$ cat config.mk
export PLATFORM = ihp-sg13g2
export DESIGN_NAME = ex_mem_stage
export DESIGN_NICKNAME = d
export VERILOG_FILES = /design/src/rtl/ex_mem_stage.sv
export SDC_FILE = /design/constraint.sdc
export NUM_CORES = 1
export LEC_CHECK = 0
export BUFFER_PORTS_ARGS = -buffer_cell sg13g2_buf_2
export CAP_MARGIN = 25
export CORE_MARGIN = 18
export CORE_UTILIZATION = 48
export DETAILED_ROUTE_END_ITERATION = 10
export GPL_TIMING_DRIVEN = 1
export PLACE_DENSITY = 0.78
export SLEW_MARGIN = 30
export SYNTH_ARGS = -nofsm -noshare
export SYNTH_HDL_FRONTEND = slang
export SYNTH_SLANG_ARGS = --single-unit
$ cat constraint.sdc
create_clock -name clk -period 0.85 [get_ports clk]
set_input_delay 0.1275 -clock clk [delete_from_list [all_inputs] [get_ports clk]]
set_output_delay 0.1275 -clock clk [all_outputs]
set_load 0.02 [all_outputs]
$ cat src/rtl/ex_mem_stage.sv
// ex_mem_stage: EX->MEM pipeline register with 2-entry skid buffer and BEQ/BNE redirect.
// Ports:
//   clk, rst_n                 clock, asynchronous active-low reset
//   in_valid/in_ready          EX-side handshake (in_ready registered, = !skid valid)
//   alu_out, alu_zero          ALU result and zero flag
//   store_data, target_pc, rd  store value, branch target, destination register
//   ctl                        {reg_write, mem_read, mem_write, mem_to_reg, branch, branch_ne}
//   flush                      synchronous kill of buffered and incoming entries
//   out_valid/out_ready        MEM-side handshake
//   out_alu/out_store/out_rd/out_ctl  head entry fields
//   redirect, redirect_pc      one-cycle taken-branch pulse and its target
// Optional (EX_MEM_FWD_EN): fwd_rs1, fwd_rs2 -> fwd_hit_a, fwd_hit_b, fwd_data
module ex_mem_stage #(
    parameter int DATA_W     = 32,
    parameter int REG_ADDR_W = 5
) (
    input  logic                  clk,
    input  logic                  rst_n,
    input  logic                  in_valid,
    output logic                  in_ready,
    input  logic [DATA_W-1:0]     alu_out,
    input  logic                  alu_zero,
    input  logic [DATA_W-1:0]     store_data,
    input  logic [DATA_W-1:0]     target_pc,
    input  logic [REG_ADDR_W-1:0] rd,
    input  logic [5:0]            ctl,
    input  logic                  flush,
    output logic                  out_valid,
    input  logic                  out_ready,
    output logic [DATA_W-1:0]     out_alu,
    output logic [DATA_W-1:0]     out_store,
    output logic [REG_ADDR_W-1:0] out_rd,
    output logic [5:0]            out_ctl,
    output logic                  redirect,
    output logic [DATA_W-1:0]     redirect_pc
`ifdef EX_MEM_FWD_EN
    ,
    input  logic [REG_ADDR_W-1:0] fwd_rs1,
    input  logic [REG_ADDR_W-1:0] fwd_rs2,
    output logic                  fwd_hit_a,
    output logic                  fwd_hit_b,
    output logic [DATA_W-1:0]     fwd_data
`endif
);
    localparam int EW = 6 + REG_ADDR_W + 2 * DATA_W;
    logic [EW-1:0] head, skid, cap;
    logic          head_v, skid_v, acc, dlv, take;
    // Writes to x0 are dropped at capture so MEM/WB never see them.
    assign cap       = {ctl[5] && (rd != '0), ctl[4:0], rd, store_data, alu_out};
    assign in_ready  = !skid_v;
    assign out_valid = head_v;
    assign acc       = in_valid && in_ready;
    assign dlv       = head_v && out_ready;
    assign take      = acc && !flush && ctl[1] && (alu_zero ^ ctl[0]);
    assign {out_ctl, out_rd, out_store, out_alu} = head;
    // in_ready == !skid_v, so an accept never coincides with a full skid;
    // when the head frees up the skid (if any) is always the older entry.
    always_ff @(posedge clk or negedge rst_n) begin
        if (!rst_n) begin
            head        <= '0;
            skid        <= '0;
            head_v      <= 1'b0;
            skid_v      <= 1'b0;
            redirect    <= 1'b0;
            redirect_pc <= '0;
        end else begin
            redirect <= take;
            if (take) redirect_pc <= target_pc;
            if (flush) begin
                head_v <= 1'b0;
                skid_v <= 1'b0;
            end else if (!head_v || dlv) begin
                head_v <= skid_v || acc;
                if (skid_v) head <= skid;
                else if (acc) head <= cap;
                skid_v <= 1'b0;
            end else if (acc) begin
                skid   <= cap;
                skid_v <= 1'b1;
            end
        end
    end
`ifdef EX_MEM_FWD_EN
    // Loads (mem_to_reg) are not forwardable from this stage.
    assign fwd_hit_a = !flush && head_v && out_ctl[5] && !out_ctl[2] && (fwd_rs1 == out_rd);
    assign fwd_hit_b = !flush && head_v && out_ctl[5] && !out_ctl[2] && (fwd_rs2 == out_rd);
    assign fwd_data  = out_alu;
`endif
endmodule
==> results.txt, run 1 <==
status -> finished, violations left
failing checks -> fanout limit, setup timing
clock network power share -> 29.6%
Psw -> 5.76 mW
synthesized area -> 0.0146 mm²
cell repeated most along the worst path -> buf_8
RePlAce Congestion -> 0.594
actual slew at the worst max-slew pin -> 218 ps
diode count -> 0
Worst-path clk slew -> 30 ps
fin area -> 0.0230 mm²
register bit total from synthesis -> 185
logic gate share of total power -> 17.3%
mux contribution to synthesized area -> 31.7%
DR pass1 iterations -> 4
mean routed wirelength per cell -> 41.3 µm
nets -> 1086
synth warn -> 1
number of global-route vias before repair -> 6561
Syn Inst Count -> 493
Synth Area per Inst -> 29.6 µm²
syn_nets -> 606
fin worst setup slack -> -270 ps
CP max FO -> 8
port bufs -> 222
PD cells -> 1250 mW/mm²
Fin Hold WS -> 43.3 ps
CTS Root Cell -> buf_8
dpl hpwl -> 22.4 mm
WP data required -> 1100 ps
fin util -> 77.9%
initial antenna violation count -> 0
Min-Delay Path Class -> in -> reg
CP Data Arrival Time -> 1370 ps
TritonCTS clock tree -> done
max-fanout violation count -> 1
Crit path max-delay family -> simple AND/OR/NAND/NOR gates
worst vdd ir -> 11.2 mV
DRT iter0 DRCs -> 406
Seq/Total Area, Yosys -> 62.0%
period utilization -> 132%
clk buf depth -> 3
Tap Cells -> 0
kind of critical path -> reg -> reg
Pleak -> 741 nW
worst-path cell with the longest stage delay -> and4_2
Total Power -> 28.8 mW
post-synthesis simple-gate area fraction -> 1.03%
DRC -> 0
Tot GR Track Use -> 10.2%
Max-slew headroom -> 91.3%
unrepaired setup endpoints after global routing -> true
Max-cap violations -> 0
Max Freq -> 893 MHz
Cell variety after synth -> 23
Reg power frac -> 53.0%
Via Count -> 6294
WL final -> 40.4 mm
DR vias/cell -> 6.43
Sw Ratio -> 20.0%
Max stage delay on crit path -> 250 ps
largest family of logic cells by synthesized area -> multiplexers
die area -> 0.0443 mm²
Worst Clk Skew -> 9.61 ps
CP startpoint kind -> register
Final Hold Viols -> 0
P_int -> 23.0 mW
post-route minimum period -> 1120 ps
DIE HEIGHT -> 210 µm
Die X -> 210 µm
fin. max-slew vios -> 0
# IOs -> 223
Sequential Area -> 0.00914 mm²
Antenna Violating Nets Remaining -> 0
largest net degree at the start of global routing -> 17
first-pass GRT wire length -> 51.6 mm
post-synthesis compound-gate area fraction -> 0.285%
endpoints failing setup -> 185
initial core utilization -> 49.4%
fill cell count -> 846
Inserted Clock Buffers -> 49
multi-input logic area -> 0.00485 mm²
Cell Rows -> 45
commonest non-fill, non-tap cells in the layout -> mux2_1, buf_2, dfrbpq_1
CP Cell Sequence -> buf_8 -> nor2_2 -> and4_2 -> buf_8 -> buf_16 -> mux2_1
share of layout cells above drive strength 1 -> 42.4%
WP buf/inv -> 3
clk sinks -> 185
Post-DP Area -> 0.0174 mm²
H-tree levels -> 5
commonest non-fill, non-tap cell in the layout -> mux2_1
core area -> 0.0296 mm²
worst skew pair latency -> 380 ps
xor/xnor share of the synthesized area -> 0.0994%
grt ovf -> 0
CP endpoint kind -> register
Area Growth Syn to Fin -> 57.6%
==> through the flow <==
stage / TNS [ps] / setup slack (ps) / cells
floorplan: -9660 / -75.4 / 493
global placement: -20090 / -167 / 781
detailed placement: -23950 / -198 / 781
CTS: -26820 / -189 / 970
global route: -45820 / -315 / 979
finish: -36160 / -270 / 979
==> power by group through the flow <==
stage | sequential [mW] | clock [mW] | combinational, mW
6_report | 15.3 | 8.52 | 4.99
5_1_grt | 15.4 | 8.92 | 5.22
4_1_cts | 14.9 | 8.39 | 4.06
3_5_place_dp | 15.0 | 0 | 3.53
3_3_place_gp | 14.9 | 0 | 3.44
2_1_floorplan | 15.4 | 0 | 1.41
==> what timing repair did <==
item                                   in CTS  in global routing
resized for setup                          94                112
setup buffers                              26                 11
endpoints found under the hold margin     106                  0
hold buffers                              106                  0
setup endpoints to repair                 184                236
pin swaps                                   3                  3
==> synth_stat cells <==
cell | instances | area, µm²
inv_1 | 3 | 16.3
nand3_1 | 1 | 9.07
nand2b_1 | 2 | 18.1
mux2_1 | 255 | 4630
buf_8 | 12 | 283
nor3_1 | 2 | 18.1
a21o_1 | 1 | 12.7
nor2b_2 | 1 | 12.7
nor4_1 | 1 | 10.9
buf_4 | 5 | 72.6
nor3_2 | 1 | 16.3
and2_1 | 1 | 9.07
buf_1 | 4 | 29.0
dfrbpq_1 | 185 | 9060
a22oi_1 | 1 | 10.8
and4_1 | 1 | 14.5
nor2_2 | 2 | 21.8
buf_16 | 6 | 272
xor2_1 | 1 | 14.5
a21oi_1 | 2 | 18.1
or3_1 | 1 | 12.7
buf_2 | 4 | 36.3
nor2_1 | 1 | 7.26
==> routing by layer <==
| metal | wire, µm | track usage [%] | vias to the layer above |
|---|---|---|---|
| Metal5 | 55 | 0 | - |
| Metal4 | 1440 | 0.408 | 7 |
| Metal3 | 16800 | 16.2 | 198 |
| Metal2 | 22100 | 25.4 | 3189 |
| Metal1 | - | - | 2900 |
==> layout make-up <==
cell class	instances	area share (%)
multi-input combinational	274	21.1
clock inverter	7	0.166
timing repair buffer	460	32.4
sequential	185	39.7
inverter	3	0.126
clock buffer	50	6.57
==> worst paths after layout <==
path	depth (start not counted)	startpoint	slack [ps]	end
setup / recovery	6	skid_v	-270	redirect_pc[19]
setup reg to reg	6	skid_v	-270	redirect_pc[19]
hold reg to reg	1	head[2]	310	head[2]
min in group asynchronous	2	rst_n	110	head[35]
hold / removal	4	ctl[5]	40	skid[74]
max in group asynchronous	3	rst_n	430	head[66]
==> kinds of logic after synthesis <==
| family | after synthesis |
|---|---|
| AOI/OAI and AO/OA | 4 |
| DFF | 185 |
| and+or+nand+nor | 14 |
| xor gates and xnor gates | 1 |
| buffers and inverters | 34 |
| muxes | 255 |
==> registers in the layout, summed over array words and instances (netlist names) <==
name and flops:
skid 75, redirect 1, redirect_pc 32, skid_v 1, head 75, out_valid 1
==> worst reg2reg max path, stage by stage (launching register included) <==
cell      delay, ps
dfrbpq_2        210
buf_8            90
nor2_2           70
and4_2          250
buf_8           130
buf_16           80
mux2_1          180
Note: power is estimated with default switching activity, not from simulation.
==> run 2, diff against run 1 <==
--- a/config.mk
+++ b/config.mk
@@ -8,11 +8,12 @@
 export BUFFER_PORTS_ARGS = -buffer_cell sg13g2_buf_2
 export CAP_MARGIN = 25
 export CORE_MARGIN = 18
-export CORE_UTILIZATION = 48
+export CORE_UTILIZATION = 47
 export DETAILED_ROUTE_END_ITERATION = 10
 export GPL_TIMING_DRIVEN = 1
-export PLACE_DENSITY = 0.78
+export PLACE_DENSITY = 0.76
 export SLEW_MARGIN = 30
 export SYNTH_ARGS = -nofsm -noshare
 export SYNTH_HDL_FRONTEND = slang
 export SYNTH_SLANG_ARGS = --single-unit
+export TNS_END_PERCENT = 30
==> run 2 against run 1 <==
Net effect: the flow still finishes with violations (fanout limit, setup timing); sequential power is essentially flat; sequential share of layout area grew 1.5 points; first-iteration DRC count shrank 27%; final cell count shrank 1.4%; critical endpoint is now redirect_pc[24]; combinational power shrank 10%; via count shrank 9.4%; core utilization shrank 5.6 points; critical path depth is the same; largest cell class unchanged; maximum frequency grew 7.0%.
==> results.txt, run 2 (synthesized netlist as in run 1, its figures left out) <==
Via Count -> 5704 (-9.4%)
nets -> 1073 (-1.2%)
DIE HEIGHT -> 212 µm (+0.88%)
Cell Rows -> 46 (+2.2%)
Max stage delay on crit path -> 200 ps (-50 ps)
clk buf depth -> 3 (unchanged)
Crit path max-delay family -> buffers and inverters
port bufs -> 222 (unchanged)
Area Growth Syn to Fin -> 51.2%
Sw Ratio -> 19.1% (-0.91 points)
CP max FO -> 8 (unchanged)
worst skew pair latency -> 380 ps (about the same)
Worst Clk Skew -> 21.2 ps (+11.6 ps)
largest net degree at the start of global routing -> 17 (unchanged)
dpl hpwl -> 22.5 mm (+0.19%)
# IOs -> 223 (unchanged)
grt ovf -> 0 (unchanged)
unrepaired setup endpoints after global routing -> true
Psw -> 5.34 mW (-7.2%)
initial antenna violation count -> 0 (unchanged)
CP Depth -> 6 (unchanged)
P_int -> 22.6 mW (-1.7%)
PD cells -> 1270 mW/mm² (+1.3%)
Inserted Clock Buffers -> 49 (unchanged)
Antenna Violating Nets Remaining -> 0 (unchanged)
max-fanout violation count -> 1 (unchanged)
share of layout cells above drive strength 1 -> 41.0% (-1.4 points)
status -> finished, violations left
Tap Cells -> 0 (unchanged)
setup total negative slack -> -27510 ps (+8650 ps)
Max-slew headroom -> 92.8% (+1.5 points)
Total Power -> 28.0 mW (-2.8%)
period utilization -> 123% (-8.6 points)
fill cell count -> 1072 (+27%)
Post-DP Area -> 0.0175 mm² (+0.96%)
commonest non-fill, non-tap cell in the layout -> mux2_1
RePlAce Congestion -> 0.535 (-10%)
worst-path cell with the longest stage delay -> dfrbpq_2
Max-cap violations -> 0 (unchanged)
clock network power share -> 30.0% (+0.4 points)
CP Cell Sequence -> buf_2 -> nor2_2 -> and4_2 -> buf_8 -> buf_8 -> mux2_1
clk sinks -> 185 (unchanged)
CP startpoint kind -> register
worst vdd ir -> 8.80 mV (-22%)
H-tree levels -> 5 (unchanged)
Reg power frac -> 54.0% (+1.0 points)
Die X -> 212 µm (+0.88%)
WP buf/inv -> 3 (unchanged)
multi-input logic area -> 0.00484 mm² (-0.22%)
fin area -> 0.0221 mm² (-4.0%)
Post-Place Cells -> 796 (+1.9%)
Worst-path clk slew -> 30 ps (about the same)
fin. max-slew vios -> 0 (unchanged)
Min-Delay Path Class -> in -> async
failing checks -> fanout limit, setup timing
mean routed wirelength per cell -> 35.1 µm (-15%)
worst reg2reg path depth -> 6 (unchanged)
post-route minimum period -> 1050 ps (-73.4 ps)
Max Freq -> 955 MHz (+7.0%)
CP endpoint kind -> register
TritonCTS clock tree -> done
DRT iter0 DRCs -> 296 (-27%)
CTS Root Cell -> buf_8
Post-Layout Cell Count -> 965 (-1.4%)
Sequential Area -> 0.00911 mm² (-0.32%)
number of global-route vias before repair -> 6288 (-4.2%)
fin worst setup slack -> -197 ps (+73.4 ps)
endpoints failing setup -> 183 (-1.1%)
CP Data Arrival Time -> 1300 ps (-70 ps)
diode count -> 0 (unchanged)
logic gate share of total power -> 16.0% (-1.3 points)
DR vias/cell -> 5.91 (-8.1%)
Tot GR Track Use -> 9.40% (-0.85 points)
Final Hold Viols -> 0 (unchanged)
die area -> 0.0451 mm² (+1.8%)
WP data required -> 1110 ps (about the same)
cell repeated most along the worst path -> buf_8
commonest non-fill, non-tap cells in the layout -> mux2_1, buf_2, dfrbpq_1
core area -> 0.0305 mm² (+3.4%)
Pleak -> 819 nW (+11%)
Largest regs -> head: 75 flops, skid: 75 flops, redirect_pc: 32 flops
first-pass GRT wire length -> 48.2 mm (-6.5%)
actual slew at the worst max-slew pin -> 181 ps (-36.8 ps)
fin util -> 72.3% (-5.6 points)
kind of critical path -> reg -> reg
DR pass1 iterations -> 4 (unchanged)
initial core utilization -> 47.8% (-1.6 points)
WL final -> 33.9 mm (-16%)
DRC -> 0 (unchanged)
## run 2: final timing paths
check,from,slack (ps),end
worst min register to register,skid[20],310,skid[20]
max in group asynchronous,rst_n,500,skid[52]
worst max-delay path,skid_v,-200,redirect_pc[24]
min in group clk,ctl[5],40,skid[74]
worst min-delay path,rst_n,20,skid[26]
worst max register to register,skid_v,-200,redirect_pc[24]
## run 2: power groups by stage
stage	registers [mW]	clock network, mW	logic [mW]
floorplan	15.4	0	1.39
CTS	14.9	8.40	4.02
detailed placement	15.0	0	3.55
global placement	14.9	0	3.46
global route	15.2	8.84	4.73
finish	15.1	8.38	4.48
## run 2: metrics by stage
step                hold slack [ps]  worst slack (ps)
floorplan                       225             -75.4
global placement                290              -132
detailed placement              296              -172
CTS                            1.49              -185
global route                  -46.8              -276
finish                         24.8              -197
## run 2: layout make-up
cell class,count,area share (%)
flip-flops and latches,185,41.3
inverters,3,0.131
multi-input cells,274,21.9
clock buffers,49,6.81
clock inverters,7,0.173
repair buffers,447,29.7
## run 2: timing repair
item / CTS / global route
hold endpoints to repair: 106 / 0
hold buffers: 106 / 0
endpoints found under the setup margin: 190 / 235
setup buffers: 7 / 0
gates resized for setup: 53 / 69
pin swaps: 5 / 2
## run 2: routing by layer
layer / global-route usage, % / routed length, µm / up-vias
Metal1: - / - / 2871
Metal2: 24.9 / 20100 / 2758
Metal3: 13.8 / 13100 / 75
Metal4: 0.138 / 647 / 0
Metal5: 0 / 0 / -
